The PDK used here is IHP SG13G2 with a modified .lib file: the timing, capacitance and power values were changed, while the .lef, .gds and wire RC files are unchanged. All results below are for the modified .lib, and differ from what the original PDK gives.

===== src/rtl/multicycle_ctrl_hs.sv =====
// Multicycle RV32I control FSM with handshaked instruction/data memory and a sticky trap.
// Optional performance counters are built when PERF_CNT_EN is defined.
module multicycle_ctrl_hs #(
  parameter int MEM_TIMEOUT = 16
`ifdef PERF_CNT_EN
  , parameter int CNT_W = 32
`endif
) (
  input  logic        clk,
  input  logic        rst,
  input  logic [31:0] instr,
  input  logic        instr_valid,
  input  logic        dmem_ready,
  input  logic        Zero,
  output logic        PCSrc,
  output logic        ALUSrc,
  output logic        RegWrite,
  output logic        MemToReg,
  output logic [3:0]  ALUCtrl,
  output logic        loadPC,
  output logic        MemRead,
  output logic        MemWrite,
  output logic        trap,
  output logic [1:0]  trap_cause
`ifdef PERF_CNT_EN
  , output logic [CNT_W-1:0] cycle_cnt,
  output logic [CNT_W-1:0] instret_cnt
`endif
);

  typedef enum logic [5:0] {
    S_IF   = 6'b000001,
    S_ID   = 6'b000010,
    S_EX   = 6'b000100,
    S_MEM  = 6'b001000,
    S_WB   = 6'b010000,
    S_TRAP = 6'b100000
  } state_t;

  typedef enum logic [2:0] {C_OP, C_IMM, C_LW, C_SW, C_BR, C_ILL} iclass_t;

  localparam logic [6:0] OPC_OP  = 7'b0110011;
  localparam logic [6:0] OPC_IMM = 7'b0010011;
  localparam logic [6:0] OPC_LW  = 7'b0000011;
  localparam logic [6:0] OPC_SW  = 7'b0100011;
  localparam logic [6:0] OPC_BR  = 7'b1100011;

  localparam logic [3:0] ALU_AND  = 4'b0000;
  localparam logic [3:0] ALU_OR   = 4'b0001;
  localparam logic [3:0] ALU_ADD  = 4'b0010;
  localparam logic [3:0] ALU_SUB  = 4'b0110;
  localparam logic [3:0] ALU_LESS = 4'b0111;
  localparam logic [3:0] ALU_LSR  = 4'b1000;
  localparam logic [3:0] ALU_LSL  = 4'b1001;
  localparam logic [3:0] ALU_ASR  = 4'b1010;
  localparam logic [3:0] ALU_XOR  = 4'b1101;

  localparam int TMO_W = (MEM_TIMEOUT > 1) ? $clog2(MEM_TIMEOUT) : 1;

  state_t           state;
  logic [31:0]      ir;
  logic [TMO_W-1:0] tmo_cnt;

  logic [6:0] opcode;
  logic [2:0] funct3;
  logic [6:0] funct7;
  logic       unused_ir_bits;

  assign opcode         = ir[6:0];
  assign funct3         = ir[14:12];
  assign funct7         = ir[31:25];
  assign unused_ir_bits = ^{ir[24:15], ir[11:7]};

  iclass_t    iclass;
  logic       legal;
  logic [3:0] dec_alu;
  logic       dec_src;

  // NOTE: every always_comb output gets a default first so no path can infer a latch.
  always_comb begin
    iclass  = C_ILL;
    legal   = 1'b0;
    dec_alu = ALU_ADD;
    dec_src = 1'b0;
    unique case (opcode)
      OPC_OP: begin
        iclass = C_OP;
        unique case (funct3)
          3'b000: begin dec_alu = ir[30] ? ALU_SUB : ALU_ADD;
                        legal = (funct7 == 7'b0000000) || (funct7 == 7'b0100000); end
          3'b001: begin dec_alu = ALU_LSL;  legal = (funct7 == 7'b0000000); end
          3'b010: begin dec_alu = ALU_LESS; legal = (funct7 == 7'b0000000); end
          3'b100: begin dec_alu = ALU_XOR;  legal = (funct7 == 7'b0000000); end
          3'b101: begin dec_alu = ir[30] ? ALU_ASR : ALU_LSR;
                        legal = (funct7 == 7'b0000000) || (funct7 == 7'b0100000); end
          3'b110: begin dec_alu = ALU_OR;   legal = (funct7 == 7'b0000000); end
          3'b111: begin dec_alu = ALU_AND;  legal = (funct7 == 7'b0000000); end
          default: legal = 1'b0;
        endcase
      end
      OPC_IMM: begin
        iclass  = C_IMM;
        dec_src = 1'b1;
        unique case (funct3)
          3'b000: begin dec_alu = ALU_ADD;  legal = 1'b1; end
          3'b001: begin dec_alu = ALU_LSL;  legal = (funct7 == 7'b0000000); end
          3'b010: begin dec_alu = ALU_LESS; legal = 1'b1; end
          3'b100: begin dec_alu = ALU_XOR;  legal = 1'b1; end
          3'b101: begin dec_alu = ir[30] ? ALU_ASR : ALU_LSR;
                        legal = (funct7 == 7'b0000000) || (funct7 == 7'b0100000); end
          3'b110: begin dec_alu = ALU_OR;   legal = 1'b1; end
          3'b111: begin dec_alu = ALU_AND;  legal = 1'b1; end
          default: legal = 1'b0;
        endcase
      end
      OPC_LW: begin iclass = C_LW; dec_src = 1'b1; legal = (funct3 == 3'b010); end
      OPC_SW: begin iclass = C_SW; dec_src = 1'b1; legal = (funct3 == 3'b010); end
      OPC_BR: begin iclass = C_BR; dec_alu = ALU_SUB; legal = (funct3[2:1] == 2'b00); end
      default: iclass = C_ILL;
    endcase
  end

  // NOTE: sequential state uses non-blocking assignments only.
  always_ff @(posedge clk or posedge rst) begin
    if (rst) begin
      state      <= S_IF;
      ir         <= '0;
      tmo_cnt    <= '0;
      trap_cause <= 2'b00;
    end else begin
      unique case (state)
        S_IF: if (instr_valid) begin
          ir    <= instr;
          state <= S_ID;
        end
        S_ID: if (legal) state <= S_EX;
        else begin
          state      <= S_TRAP;
          trap_cause <= 2'b01;
        end
        S_EX: begin
          tmo_cnt <= '0;
          state   <= (iclass == C_LW || iclass == C_SW) ? S_MEM : S_WB;
        end
        S_MEM: begin
          if (dmem_ready) state <= S_WB;
          else if (MEM_TIMEOUT != 0 && tmo_cnt == TMO_W'(MEM_TIMEOUT - 1)) begin
            state      <= S_TRAP;
            trap_cause <= 2'b10;
          end else tmo_cnt <= tmo_cnt + 1'b1;
        end
        S_WB:    state <= S_IF;
        S_TRAP:  state <= S_TRAP;
        default: state <= S_TRAP;
      endcase
    end
  end

  // Outputs depend only on registered state and ir (plus Zero in WB), so reset clears them at once.
  always_comb begin
    logic busy;
    busy     = (state == S_ID) || (state == S_EX) || (state == S_MEM) || (state == S_WB);
    ALUSrc   = busy && dec_src;
    ALUCtrl  = busy ? dec_alu : 4'b0000;
    loadPC   = (state == S_WB);
    RegWrite = (state == S_WB) && (iclass == C_OP || iclass == C_IMM || iclass == C_LW);
    MemToReg = (state == S_WB) && (iclass == C_LW);
    PCSrc    = (state == S_WB) && (iclass == C_BR) && (funct3[0] ? ~Zero : Zero);
    MemRead  = (state == S_MEM) && (iclass == C_LW);
    MemWrite = (state == S_MEM) && (iclass == C_SW);
    trap     = (state == S_TRAP);
  end

`ifdef PERF_CNT_EN
  always_ff @(posedge clk or posedge rst) begin
    if (rst) begin
      cycle_cnt   <= '0;
      instret_cnt <= '0;
    end else begin
      if (state != S_TRAP) cycle_cnt   <= cycle_cnt + CNT_W'(1);
      if (state == S_WB)   instret_cnt <= instret_cnt + CNT_W'(1);
    end
  end
`endif

endmodule

===== config.mk =====
export PLATFORM = ihp-sg13g2
export DESIGN_NAME = multicycle_ctrl_hs
export DESIGN_NICKNAME = d
export VERILOG_FILES = /design/src/rtl/multicycle_ctrl_hs.sv
export SDC_FILE = /design/constraint.sdc
export NUM_CORES = 1
export LEC_CHECK = 0
export ABC_AREA = 1
export ABC_CLOCK_PERIOD_IN_PS = 3420
export BUFFER_PORTS_ARGS = -buffer_cell sg13g2_buf_2
export CAP_MARGIN = 20
export CORE_MARGIN = 20
export CORE_UTILIZATION = 56
export DETAILED_ROUTE_END_ITERATION = 10
export GPL_TIMING_DRIVEN = 0
export HOLD_SLACK_MARGIN = 0.03
export LIB_FILES = /design/modified/sg13g2_stdcell_typ_1p20V_25C.lib
export PLACE_DENSITY = 0.86
export SLEW_MARGIN = 20
export SYNTH_ARGS = -nofsm -noshare
export SYNTH_HDL_FRONTEND = slang
export SYNTH_SLANG_ARGS = --single-unit

===== constraint.sdc =====
create_clock -name clk -period 3.42 [get_ports clk]
set_input_delay 0.684 -clock clk [delete_from_list [all_inputs] [get_ports clk]]
set_output_delay 0.684 -clock clk [all_outputs]
set_load 0.1 [all_outputs]

===== ihp-sg13g2_excerpts/config.mk =====
# Some lines of ihp-sg13g2/config.mk
# The design's config.mk overrides what is set with ?=.
export DONT_USE_CELLS += \
sg13g2_lgcp_1 \
sg13g2_sighold \
sg13g2_slgcp_1 \
sg13g2_dfrbp_2
export IO_PLACER_V ?= Metal2
export IO_PLACER_H ?= Metal3
export MIN_ROUTING_LAYER    ?= Metal2
export MAX_ROUTING_LAYER    ?= Metal5

===== ihp-sg13g2_excerpts/tech.lef =====
# Some lines of ihp-sg13g2/lef/sg13g2_tech.lef
LAYER Metal2
  TYPE ROUTING ;
  DIRECTION VERTICAL ;
  PITCH 0.48 ;
  WIDTH 0.20 ;
END Metal2
LAYER Metal3
  TYPE ROUTING ;
  DIRECTION HORIZONTAL ;
  PITCH 0.42 ;
  WIDTH 0.20 ;
END Metal3
LAYER Metal4
  TYPE ROUTING ;
  DIRECTION VERTICAL ;
  PITCH 0.48 ;
  WIDTH 0.20 ;
END Metal4
LAYER Metal5
  TYPE ROUTING ;
  DIRECTION HORIZONTAL ;
  PITCH 0.42 ;
  WIDTH 0.20 ;
END Metal5
# Some lines of ihp-sg13g2/lef/sg13g2_stdcell.lef
SITE CoreSite
  CLASS CORE ;
  SIZE 0.48 BY 3.78 ;
END CoreSite

===== ihp-sg13g2_excerpts/setRC.tcl =====
# Some lines of ihp-sg13g2/setRC.tcl
# kohm/um and pF/um, for estimates until the routed wires are extracted.
set_layer_rc -layer Metal2 -resistance 2.53519E-03 -capacitance 1.69121E-04
set_layer_rc -layer Metal3 -resistance 1.54329E-03 -capacitance 1.82832E-04
set_layer_rc -layer Metal4 -resistance 6.31424E-04 -capacitance 1.66454E-04
set_layer_rc -layer Metal5 -resistance 6.84051E-04 -capacitance 8.57431E-05
set_wire_rc -signal -resistance 2.07259E-03 -capacitance 1.73072E-04
set_wire_rc -clock -resistance 2.48603E-03 -capacitance 1.44812E-04

===== ihp-sg13g2_excerpts/modified/cells.lib =====
/* modified .lib (not the original values) */
/* An excerpt, not the whole library; the values are the modified ones that the flow read. Cells:
   for some kinds of gate, the type with the most instances after synthesis of the first run. It
   also covers part of the worst setup path after layout of the first run. Some of that path's arcs
   have their delay table, with only the index points near the path's slews and loads. Further
   tables are examples, with their first few index points only. Other cells, attributes and tables
   are omitted. */
/* /design/modified/sg13g2_stdcell_typ_1p20V_25C.lib (modified) */
library (sg13g2_stdcell_typ_1p20V_25C) {
  delay_model : table_lookup;
  capacitive_load_unit (1,pf);
  leakage_power_unit : "1pW";
  time_unit : "1ns";
  voltage_unit : "1V";
  nom_voltage : 1.2;
  power_lut_template (POWER_7x7ds1) {
    variable_1 : input_transition_time;
    variable_2 : total_output_net_capacitance;
  }
  lu_table_template (TIMING_DELAY_7x7ds1) {
    variable_1 : input_net_transition;
    variable_2 : total_output_net_capacitance;
  }
  power_lut_template (passive_POWER_7x1ds1) {
    variable_1 : input_transition_time;
  }
  cell (sg13g2_a21oi_1) {
    area : 9.072;
    cell_leakage_power : 122.49;
    pin (Y) {
      direction : "output";
      function : "!((A1*A2)+B1)";
      timing () {
        related_pin : "A1";
        timing_sense : negative_unate;
        timing_type : combinational;
        cell_rise (TIMING_DELAY_7x7ds1) {
          index_1 ("0.174, 0.3294, 0.6408");
          index_2 ("0.001, 0.0234");
          values ( \
            "0.104951, 0.288527", \
            "0.126132, 0.346761", \
            "0.149262, 0.438944" \
          );
        }
      }
    }
    pin (A1) {
      direction : "input";
      capacitance : 0.00283308;
      rise_capacitance : 0.00280676;
      fall_capacitance : 0.0028594;
    }
    pin (A2) {
      direction : "input";
      capacitance : 0.00286652;
      rise_capacitance : 0.00291007;
      fall_capacitance : 0.00282297;
    }
    pin (B1) {
      direction : "input";
      capacitance : 0.00270559;
      rise_capacitance : 0.00277187;
      fall_capacitance : 0.00263932;
    }
  }
  cell (sg13g2_and3_1) {
    area : 12.7008;
    cell_leakage_power : 218.526;
    pin (X) {
      direction : "output";
      function : "(A*B*C)";
      timing () {
        related_pin : "A";
        timing_sense : positive_unate;
        timing_type : combinational;
        cell_rise (TIMING_DELAY_7x7ds1) {
          index_1 ("0.0186, 0.0966");
          index_2 ("0.001, 0.0234, 0.039");
          values ( \
            "0.121366, 0.223436, 0.282786", \
            "0.164295, 0.267054, 0.326793" \
          );
        }
      }
    }
    pin (A) {
      direction : "input";
      capacitance : 0.00248501;
      rise_capacitance : 0.00247803;
      fall_capacitance : 0.00249197;
    }
    pin (B) {
      direction : "input";
      capacitance : 0.00246412;
      rise_capacitance : 0.0025054;
      fall_capacitance : 0.00242284;
    }
    pin (C) {
      direction : "input";
      capacitance : 0.00247203;
      rise_capacitance : 0.00252508;
      fall_capacitance : 0.00241898;
    }
  }
  cell (sg13g2_buf_2) {
    area : 9.072;
    pin (X) {
      direction : "output";
      function : "A";
      timing () {
        related_pin : "A";
        timing_sense : positive_unate;
        timing_type : combinational;
        cell_rise (TIMING_DELAY_7x7ds1) {
          index_1 ("0.0186, 0.0966, 0.174");
          index_2 ("0.0468, 0.078, 0.1296");
          values ( \
            "0.190565, 0.25665, 0.365296", \
            "0.248732, 0.314744, 0.423315", \
            "0.287548, 0.353662, 0.462367" \
          );
        }
      }
    }
    pin (A) {
      direction : "input";
      capacitance : 0.0021216;
      rise_capacitance : 0.00215703;
      fall_capacitance : 0.00208617;
    }
  }
  cell (sg13g2_buf_8) {
    area : 23.5872;
    cell_leakage_power : 1129.08;
    pin (X) {
      direction : "output";
      function : "A";
    }
    pin (A) {
      direction : "input";
      capacitance : 0.00693828;
      rise_capacitance : 0.00705417;
      fall_capacitance : 0.0068224;
    }
  }
  cell (sg13g2_dfrbpq_1) {
    area : 48.9888;
    cell_leakage_power : 939.349;
    pin (Q) {
      direction : "output";
      function : "IQ";
      timing () {
        related_pin : "CLK";
        timing_sense : non_unate;
        timing_type : rising_edge;
        cell_rise (TIMING_DELAY_7x7ds1) {
          index_1 ("0.0186, 0.0966");
          index_2 ("0.001, 0.0234");
          values ( \
            "0.253225, 0.358921", \
            "0.31409, 0.420717" \
          );
        }
      }
    }
    pin (CLK) {
      direction : "input";
      capacitance : 0.00290816;
      rise_capacitance : 0.00311782;
      fall_capacitance : 0.00266357;
      internal_power () {
        rise_power (passive_POWER_7x1ds1) {
          index_1 ("0.0186, 0.0966");
          values ( \
            "0.00950025, 0.00916803" \
          );
        }
      }
    }
    pin (D) {
      direction : "input";
      capacitance : 0.0014906;
      rise_capacitance : 0.00148001;
      fall_capacitance : 0.00150121;
    }
    pin (RESET_B) {
      direction : "input";
      capacitance : 0.00534099;
      rise_capacitance : 0.00535142;
      fall_capacitance : 0.0053323;
    }
    ff (IQ,IQN) {
      clear : "RESET_B'";
      clocked_on : "CLK";
      next_state : "D";
    }
  }
  cell (sg13g2_inv_1) {
    area : 5.4432;
    cell_leakage_power : 82.5342;
    pin (Y) {
      direction : "output";
      function : "!(A)";
      timing () {
        related_pin : "A";
        timing_sense : negative_unate;
        timing_type : combinational;
        cell_fall (TIMING_DELAY_7x7ds1) {
          index_1 ("0.0186, 0.0966");
          index_2 ("0.001, 0.0234, 0.039");
          values ( \
            "0.0178954, 0.0649334, 0.0959472", \
            "0.0357158, 0.106065, 0.139934" \
          );
        }
      }
      internal_power () {
        related_pin : "A";
        rise_power (POWER_7x7ds1) {
          index_1 ("0.0186, 0.0966");
          index_2 ("0.001, 0.0234, 0.039");
          values ( \
            "0.00129061, 0.00165965, 0.00165458", \
            "0.00129023, 0.00145422, 0.00151938" \
          );
        }
      }
    }
    pin (A) {
      direction : "input";
      capacitance : 0.00289612;
      rise_capacitance : 0.00294839;
      fall_capacitance : 0.00284387;
    }
  }
  cell (sg13g2_mux2_1) {
    area : 18.144;
    cell_leakage_power : 317.777;
    pin (X) {
      direction : "output";
      function : "(!S*A0)+(S*A1)";
      timing () {
        related_pin : "A0";
        timing_sense : positive_unate;
        timing_type : combinational;
        cell_rise (TIMING_DELAY_7x7ds1) {
          index_1 ("0.0186, 0.0966, 0.174");
          index_2 ("0.001, 0.0234");
          values ( \
            "0.128308, 0.243", \
            "0.185985, 0.301217", \
            "0.225233, 0.341916" \
          );
        }
      }
    }
    pin (A0) {
      direction : "input";
      capacitance : 0.0030308;
      rise_capacitance : 0.00307708;
      fall_capacitance : 0.00298451;
    }
    pin (A1) {
      direction : "input";
      capacitance : 0.00314422;
      rise_capacitance : 0.00319032;
      fall_capacitance : 0.00309813;
    }
    pin (S) {
      direction : "input";
      capacitance : 0.00550484;
      rise_capacitance : 0.00555528;
      fall_capacitance : 0.00545439;
    }
  }
  cell (sg13g2_nand2_1) {
    area : 7.2576;
    cell_leakage_power : 125.931;
    pin (Y) {
      direction : "output";
      function : "!(A*B)";
      timing () {
        related_pin : "A";
        timing_sense : negative_unate;
        timing_type : combinational;
        cell_fall (TIMING_DELAY_7x7ds1) {
          index_1 ("0.174, 0.3294, 0.6408");
          index_2 ("0.001, 0.0234");
          values ( \
            "0.0887931, 0.271617", \
            "0.112501, 0.347159", \
            "0.146121, 0.458629" \
          );
        }
      }
    }
    pin (A) {
      direction : "input";
      capacitance : 0.00308795;
      rise_capacitance : 0.00313257;
      fall_capacitance : 0.00304332;
    }
    pin (B) {
      direction : "input";
      capacitance : 0.00318659;
      rise_capacitance : 0.00331275;
      fall_capacitance : 0.00306041;
    }
  }
  cell (sg13g2_nor2_1) {
    area : 7.2576;
    cell_leakage_power : 79.6066;
    pin (Y) {
      direction : "output";
      function : "!(A+B)";
      timing () {
        related_pin : "B";
        timing_sense : negative_unate;
        timing_type : combinational;
        cell_rise (TIMING_DELAY_7x7ds1) {
          index_1 ("0.174, 0.3294, 0.6408");
          index_2 ("0.001, 0.0234");
          values ( \
            "0.0819821, 0.274281", \
            "0.101542, 0.342045", \
            "0.127876, 0.443884" \
          );
        }
      }
      internal_power () {
        related_pin : "B";
        rise_power (POWER_7x7ds1) {
          index_1 ("0.0186, 0.0966");
          index_2 ("0.001, 0.0234, 0.039");
          values ( \
            "0.00208262, 0.00247215, 0.00247449", \
            "0.00200484, 0.002236, 0.00226911" \
          );
        }
      }
    }
    pin (A) {
      direction : "input";
      capacitance : 0.00282783;
      rise_capacitance : 0.00280133;
      fall_capacitance : 0.00285434;
    }
    pin (B) {
      direction : "input";
      capacitance : 0.00271473;
      rise_capacitance : 0.00278328;
      fall_capacitance : 0.00264617;
    }
  }
  cell (sg13g2_o21ai_1) {
    area : 9.072;
    cell_leakage_power : 168.431;
    pin (Y) {
      direction : "output";
      function : "!((A1+A2)*B1)";
      timing () {
        related_pin : "A1";
        timing_sense : negative_unate;
        timing_type : combinational;
        cell_rise (TIMING_DELAY_7x7ds1) {
          index_1 ("0.0186, 0.0966, 0.174");
          index_2 ("0.001, 0.0234, 0.039");
          values ( \
            "0.0735256, 0.24599, 0.364082", \
            "0.104883, 0.281635, 0.400039", \
            "0.125272, 0.312142, 0.430979" \
          );
        }
      }
    }
    pin (A1) {
      direction : "input";
      capacitance : 0.00306811;
      rise_capacitance : 0.0031524;
      fall_capacitance : 0.00298382;
    }
    pin (A2) {
      direction : "input";
      capacitance : 0.00303995;
      rise_capacitance : 0.00321006;
      fall_capacitance : 0.00286983;
    }
    pin (B1) {
      direction : "input";
      capacitance : 0.00292076;
      rise_capacitance : 0.00300265;
      fall_capacitance : 0.00283887;
    }
  }
  cell (sg13g2_or2_1) {
    area : 9.072;
    cell_leakage_power : 166.598;
    pin (X) {
      direction : "output";
      function : "(A+B)";
      timing () {
        related_pin : "A";
        timing_sense : positive_unate;
        timing_type : combinational;
        cell_rise (TIMING_DELAY_7x7ds1) {
          index_1 ("0.0186, 0.0966");
          index_2 ("0.001, 0.0234");
          values ( \
            "0.0496027, 0.10766", \
            "0.0823068, 0.140825" \
          );
        }
      }
    }
    pin (A) {
      direction : "input";
      capacitance : 0.00251812;
      rise_capacitance : 0.00250849;
      fall_capacitance : 0.00252775;
    }
    pin (B) {
      direction : "input";
      capacitance : 0.00234306;
      rise_capacitance : 0.00239594;
      fall_capacitance : 0.00229018;
    }
  }
  cell (sg13g2_xnor2_1) {
    area : 14.5152;
    cell_leakage_power : 251.249;
    pin (Y) {
      direction : "output";
      function : "!(A^B)";
      timing () {
        related_pin : "A";
        timing_sense : non_unate;
        timing_type : combinational;
        cell_rise (TIMING_DELAY_7x7ds1) {
          index_1 ("0.0186, 0.0966, 0.174");
          index_2 ("0.001, 0.0234, 0.039");
          values ( \
            "0.0641874, 0.21997, 0.326089", \
            "0.0966866, 0.257928, 0.364477", \
            "0.116876, 0.290713, 0.398183" \
          );
        }
      }
    }
    pin (A) {
      direction : "input";
      capacitance : 0.00444121;
      rise_capacitance : 0.00446743;
      fall_capacitance : 0.00441499;
    }
    pin (B) {
      direction : "input";
      capacitance : 0.00401976;
      rise_capacitance : 0.00403659;
      fall_capacitance : 0.00400294;
    }
  }
}

# results with the modified .lib
---- Cells and area after synthesis of the first run, for the excerpt's cell types ----
cells by type
  cell type                      number  total area (um^2)
  inv_1                          35      190.5
  nor2_1                         30      217.7
  dfrbpq_1                       29      1,420.7
  nand2_1                        21      152.4
  o21ai_1                        15      136.1
  a21oi_1                        10      90.7
  mux2_1                         9       163.3
  xnor2_1                        2       29.0
  buf_8                          1       23.6
  and3_1                         1       12.7
  buf_2                          1       9.1
  or2_1                          1       9.1
  types not in the excerpt (10)  40      381.0
  total                          195     2,835.9

---- Slew, load and delay along the final worst setup path of the first run ----
Extracted parasitics: loads include the wires, and delays are computed at the effective capacitance, not at the whole load.
start of the path
  path kind ............................... register -> output
  launch clock arrival .................... 0.3324 ns
arcs
  cell type  pins      edge in and out  wire delay to the input (ns)  input slew (ns)  load capacitance (pF)  arc delay (ns)
  dfrbpq_1   CLK to Q  rise to rise     0.0000                        0.0552           0.0054                 0.3026
  inv_1      A to Y    rise to fall     0.0000                        0.0533           0.0093                 0.0471
  nor2_1     A to Y    fall to rise     0.0000                        0.0361           0.0096                 0.1138
  nand3_1    A to Y    rise to fall     0.0000                        0.1112           0.0249                 0.3138
  nor2_1     B to Y    fall to rise     0.0004                        0.3026           0.0164                 0.2576
  nand2_1    A to Y    rise to fall     0.0001                        0.2288           0.0162                 0.2337
  a21oi_1    A1 to Y   fall to rise     0.0002                        0.1902           0.0030                 0.1241
  buf_2      A to X    rise to rise     0.0000                        0.0751           0.1030                 0.3503
end of the path
  arrival time ............................ 2.0779 ns
  required time ........................... 2.7360 ns
  setup slack ............................. 0.6581 ns

# results with the modified .lib
==> flow_metrics.env, run 1 <==
export IMPL_clkSinkCount=29
export IMPL_r2r_end="ir[3]$_DFFE_PP0P_"
export IMPL_placement_io_buffers=35
export IMPL_worst_ep_arrival_time_ns=2.08
export IMPL_start_kind="flop"
export IMPL_netlist_area_leader_share_pct=50.1
export IMPL_ys_seq_elements=29
export IMPL_ys_warn_count=1
export IMPL_via_count=1360
export IMPL_routabilityCongestion=0.511
export IMPL_comb_power_share_pct=5.4
export IMPL_cts_setup_buffers=0
export IMPL_power_total_mw=0.620
export IMPL_cp_end_kind="primary output"
export IMPL_io_pins=51
export IMPL_power_frac_clock_pct=29.9
export IMPL_tightestPinTransition_ns=0.460
export IMPL_top_layer="Metal4"
export IMPL_min_from="ir[1]$_DFFE_PP0P_"
export IMPL_grt_antenna_before_repair=0
export IMPL_hold_viol_final=0
export IMPL_coreArea_um2=4800
export IMPL_p_leak_nw=120
export IMPL_path_class="reg -> out"
export IMPL_wl_um=5150
export IMPL_std_cell_rows=18
export IMPL_synthCells=195
export IMPL_die_area_um2=12400
export IMPL_initial_core_util_pct=59.1
export IMPL_synth_area_leaders="dfrbpq_1, nor2_1, inv_1"
export IMPL_synth_avg_cell_area_um2=14.5
export IMPL_drv_fanout=0
export IMPL_grt_pass1_vias=1392
export IMPL_r2r_slack_ns=1.38
export IMPL_reg2reg_depth=7
export IMPL_layout_cells_non_filler=248
export IMPL_yosysSeqAreaShare_pct=50.1
export IMPL_grt_max_degree=9
export IMPL_fin_crit_sh_pct=80.8
export IMPL_die_w_um=111
export IMPL_rsz0062_at_grt="false"
export IMPL_p_sw_share_pct=17.3
export IMPL_tns_ns=0
export IMPL_first_pass_iters=4
export IMPL_status="finished, final reports clean"
export IMPL_dp_hpwl_um=4120
export IMPL_drt_iter0_drc=63
export IMPL_htreeDepth=3
export IMPL_overflow=0
export IMPL_relSlewSlack_pct=81.7
export IMPL_area_growth_pct=20.2
export IMPL_worstPathMaxFanout=5
export IMPL_timing_rr_start="state[2]$_DFFE_PP0P_"
export IMPL_finalMaxSlewViolations=0
export IMPL_cts_root_buf="buf_4"
export IMPL_worstPathRequired_ns=2.74
export IMPL_taps=0
export IMPL_synth_area_leader_cell="dfrbpq_1"
export IMPL_wl_metal3_um=2210
export IMPL_internal_power_mw=0.512
export IMPL_ctsResizeCount=0
export IMPL_metal4_length_um=137
export IMPL_grt_use_total_pct=6.29
export IMPL_max_freq_mhz=362
export IMPL_critPathLaunch="ir[0]$_DFFE_PP0P_"
export IMPL_nNetsFinal=284
export IMPL_p_sw_mw=0.107
export IMPL_final_setup_skew_ns=0.00721
export IMPL_synth_area_um2=2840
export IMPL_grt_pass1_wl_um=8400
export IMPL_die_y_um=111
export IMPL_setup_viol=0
export IMPL_hold_buffers=0
export IMPL_drc=0
export IMPL_cts_tree="built"
export IMPL_cts_buffers=9
export IMPL_synth_cell_types=22
export IMPL_clkTransAtPathRegs_ns=0.06
export IMPL_drive_gt1_share_pct=24.2
export IMPL_insertedDiodeCount=0
export IMPL_syn_num_nets=232
export IMPL_clock_path_buffers=2
export IMPL_via_per_inst=5.48
export IMPL_hold_path_class="reg -> reg"
export IMPL_fin_crit_ns=2.76
export IMPL_fillCellCount=242
export IMPL_routedWlPerCell_um=20.8
export IMPL_max_cap_violations=0
export IMPL_place_inst=236
export IMPL_p_seq_share_pct=64.7
export IMPL_clk_latency_ns=0.34
export IMPL_powerDensity_nw_per_um2=182
export IMPL_cp_endpoint="RegWrite"
export IMPL_ant_nets=0
export IMPL_wl_metal2_um=2810
export IMPL_vdd_ir_drop_max_mv=2.00
## state kept, by name, summed over array words and instances (netlist names)
name / cells
ir: 17
tmo_cnt: 4
trap_cause: 2
state: 6
## Yosys cell counts, drive strengths merged
| cell | instances |
|---|---|
| mux2 | 9 |
| nor4 | 3 |
| xnor2 | 2 |
| nand3 | 5 |
| and3 | 1 |
| nand2 | 21 |
| nand4 | 1 |
| nor3 | 15 |
| inv | 37 |
| o21ai | 15 |
| dfrbpq | 29 |
| a22oi | 1 |
| a21oi | 10 |
| buf | 3 |
| or2 | 1 |
| nor2b | 7 |
| nand2b | 1 |
| nor2 | 34 |
## worst min-delay path by stage
stage                                    to  slack (ns)  depth (start not counted)
after floorplan           ir[1]$_DFFE_PP0P_        0.40                          2
after global placement    ir[0]$_DFFE_PP0P_        0.41                          2
after detailed placement  ir[1]$_DFFE_PP0P_        0.43                          2
after CTS                 ir[1]$_DFFE_PP0P_        0.46                          2
after global routing      ir[1]$_DFFE_PP0P_        0.47                          2
final                     ir[1]$_DFFE_PP0P_        0.46                          2
## power by group through the flow
stage                     sequential, mW  combinational (mW)  clock, mW
final                              0.401              0.0337      0.185
after global routing               0.401              0.0383      0.202
after CTS                          0.401              0.0335      0.186
after detailed placement           0.407              0.0331          0
after global placement             0.406              0.0312          0
after floorplan                    0.405              0.0203          0
## metal layers
metal / track usage, % / vias up
Metal1: - / 746
Metal5: 0 / -
Metal3: 9.32 / 25
Metal2: 16.9 / 589
Metal4: 0 / 0
## per-stage QoR
step / utilization [%] / hold WS (ns) / setup slack (ns) / cell area (um2)
2_1_floorplan: - / 0.402 / 0.350 / 2870
5_1_grt: 71.0 / 0.472 / 0.443 / 3410
3_5_place_dp: 67.3 / 0.428 / 1.05 / 3230
6_report: 71.0 / 0.460 / 0.658 / 3410
3_3_place_gp: 66.4 / 0.414 / 1.07 / 3190
4_1_cts: 71.0 / 0.455 / 0.643 / 3410
## cell families (layout without fill, tap and decap cells)
group,count (synthesis),count (layout),share of synthesized area [%]
simple gates,89,89,25.8
buf+inv,40,93,8.89
flops,29,29,50.1
compound gates,26,26,8.38
mux,9,9,5.76
xor+xnor,2,2,1.02
## critical path, stage by stage, from the launching register on
cell and delay, ns:
dfrbpq_1 0.30, inv_1 0.05, nor2_1 0.11, nand3_1 0.31, nor2_1 0.26, nand2_1 0.23
a21oi_1 0.12, buf_2 0.35
## layout by cell type, fill, tap and decap left out
| cell | count |
|---|---|
| buf_8 | 1 |
| nor2_1 | 30 |
| xnor2_1 | 2 |
| a21oi_1 | 10 |
| or2_1 | 1 |
| nor2_2 | 4 |
| inv_1 | 35 |
| buf_4 | 13 |
| mux2_1 | 9 |
| and3_1 | 1 |
| nand2_1 | 21 |
| nand4_1 | 1 |
| inv_2 | 2 |
| nor3_1 | 13 |
| buf_2 | 36 |
| a22oi_1 | 1 |
| nor2b_1 | 7 |
| buf_1 | 6 |
| o21ai_1 | 15 |
| nor3_2 | 2 |
| nor4_1 | 1 |
| nand3_1 | 5 |
| dfrbpq_1 | 29 |
| nand2b_1 | 1 |
| nor4_2 | 2 |
## final cells by class
type	instances	area (um2)	area share, %
clock buffers	12	174	5.11
plain buffers	3	47.2	1.38
repair buffers	41	361	10.6
inverters	37	205	6.02
multi-input cells	126	1200	35.2
flip-flops and latches	29	1420	41.7
(Power assumes the default switching activity.)
==> run 2: changes to the inputs <==
Settings changed: ABC_CLOCK_PERIOD_IN_PS 3420 to 2500, CORE_UTILIZATION 56 to 47, PLACE_DENSITY 0.86 to 0.77.
Clock period 3.42 ns to 2.5 ns, I/O delays scaled along.
# results with the modified .lib
==> run 2 against run 1 <==
Worst hold slack got worse by 0.066 ns; highest routed layer unchanged; first-iteration DRC count grew 6.3%; largest power group unchanged; total power rose by 36%.
==> flow_metrics.env, run 2 (synthesized netlist as in run 1, its figures left out) <==
export IMPL_dp_hpwl_um=4100
export IMPL_reg2reg_depth=7
export IMPL_vdd_ir_drop_max_mv=2.62
export IMPL_top_register="ir"
export IMPL_coreArea_um2=5550
export IMPL_grt_max_degree=9
export IMPL_cp_end_kind="primary output"
export IMPL_via_count=1344
export IMPL_wl_metal3_um=2310
export IMPL_r2r_end="ir[3]$_DFFE_PP0P_"
export IMPL_metal4_length_um=95
export IMPL_routedWlPerCell_um=20.2
export IMPL_clkTransAtPathRegs_ns=0.05
export IMPL_die_y_um=118
export IMPL_clock_path_buffers=2
export IMPL_placement_io_buffers=35
export IMPL_fin_crit_sh_pct=92.7
export IMPL_drt_iter0_drc=67
export IMPL_final_setup_skew_ns=0.00559
export IMPL_worstPathRequired_ns=2.00
export IMPL_htreeDepth=3
export IMPL_die_w_um=118
export IMPL_timing_rr_start="state[2]$_DFFE_PP0P_"
export IMPL_power_total_mw=0.842
export IMPL_grt_pass1_vias=1401
export IMPL_worstHoldEndpoint="ir[1]$_DFFE_PP0P_"
export IMPL_largest_register_ffs=17
export IMPL_reg_top3="ir: 17 flops, state: 6 flops, tmo_cnt: 4 flops"
export IMPL_path_class="reg -> out"
export IMPL_worstPathMaxFanout=6
export IMPL_relSlewSlack_pct=86.2
export IMPL_initial_core_util_pct=51.1
export IMPL_final_cell_mix="inv_1, nor2_1, dfrbpq_1"
export IMPL_powerDensity_nw_per_um2=238
export IMPL_die_area_um2=13800
export IMPL_nNetsFinal=287
export IMPL_insertedDiodeCount=0
export IMPL_ant_nets=0
export IMPL_hold_depth=3
export IMPL_grt_antenna_before_repair=0
export IMPL_grt_use_total_pct=5.41
export IMPL_min_from="instr[1]"
export IMPL_setup_viol=0
export IMPL_finalMaxSlewViolations=0
export IMPL_clk_latency_ns=0.34
export IMPL_final_common_cell="inv_1"
export IMPL_taps=0
export IMPL_overflow=0
export IMPL_area_growth_pct=24.7
export IMPL_cts_root_buf="buf_4"
export IMPL_hold_viol_final=0
export IMPL_max_cap_violations=0
export IMPL_clkSinkCount=29
export IMPL_rsz0062_at_grt="false"
export IMPL_cts_tree="built"
export IMPL_drc=0
export IMPL_start_kind="flop"
export IMPL_routabilityCongestion=0.502
export IMPL_wl_um=5070
export IMPL_max_freq_mhz=432
export IMPL_p_leak_nw=159
export IMPL_fin_crit_ns=2.32
export IMPL_std_cell_rows=19
export IMPL_place_inst=236
export IMPL_first_pass_iters=4
export IMPL_design_area_um2=3540
export IMPL_hold_buffers=0
export IMPL_via_per_inst=5.35
export IMPL_grt_pass1_wl_um=8140
export IMPL_r2r_slack_ns=0.48
export IMPL_cts_buffers=9
export IMPL_placed_area_um2=3260
export IMPL_worst_ep_arrival_time_ns=1.82
export IMPL_drive_gt1_share_pct=27.1
export IMPL_wl_metal2_um=2660
export IMPL_layout_cells_non_filler=251
export IMPL_tns_ns=0
export IMPL_tightestPinTransition_ns=0.346
export IMPL_hold_path_class="in -> reg"
export IMPL_drv_fanout=0
export IMPL_status="finished, final reports clean"
export IMPL_io_pins=51
## run 2: cell types whose count changed in the layout (fill, tap and decap cells not counted), sizes merged
cell | before | now
buf | 56 | 59
## run 2: worst max-delay path by stage
stage,start,end,slack [ns],cells after the start
2_1_floorplan,state[0]$_DFFE_PP1P_,ALUCtrl[3],-0.31,7
3_3_place_gp,ir[3]$_DFFE_PP0P_,MemRead,0.26,6
3_5_place_dp,ir[3]$_DFFE_PP0P_,MemRead,0.24,6
4_1_cts,state[5]$_DFFE_PP0P_,ALUCtrl[3],0.02,6
5_1_grt,ir[3]$_DFFE_PP0P_,MemRead,0.0004,6
6_report,state[5]$_DFFE_PP0P_,ALUCtrl[2],0.18,6
## run 2: per-stage QoR
stage | hold WS [ns] | setup slack, ns | util (%)
floorplan | 0.402 | -0.305 | -
global placement | 0.414 | 0.261 | 58.0
detailed placement | 0.422 | 0.237 | 58.8
CTS | 0.385 | 0.0238 | 62.7
global route | 0.372 | 0.000399 | 63.7
finish | 0.394 | 0.183 | 63.7
## run 2: where the power goes
part	total (mW)	internal, mW	switching [mW]
combinational	0.0460	0.0184	0.0276
sequential	0.548	0.541	0.00746
clock	0.248	0.142	0.106
## run 2: worst max-delay path: stages, from the launching register on
cell      delay (ns)
dfrbpq_1        0.33
nor2_2          0.12
nand4_1         0.30
nand2_1         0.14
nor3_2          0.14
nor2_1          0.09
buf_2           0.35
## run 2: timing repair
action	CTS	global route
setup buffers	1	2
hold endpoints to repair	0	0
gates resized for setup	5	7
setup endpoints to repair	5	9
pin swaps	1	2
## run 2: layout make-up
cell class | instances | area [um2]
fillers | 291 | 2010
plain buffers | 3 | 47.2
clock buffers | 12 | 174
flip-flops and latches | 29 | 1420
inverters | 37 | 205
repair buffers | 44 | 445
multi-input cells | 126 | 1240
## run 2: per-layer routing
layer / track usage (%) / up-vias / share of wire, %
Metal1: - / 754 / -
Metal2: 13.7 / 574 / 53
Metal3: 8.58 / 16 / 46
Metal4: 0 / 0 / 1.9
Metal5: 0 / - / 0
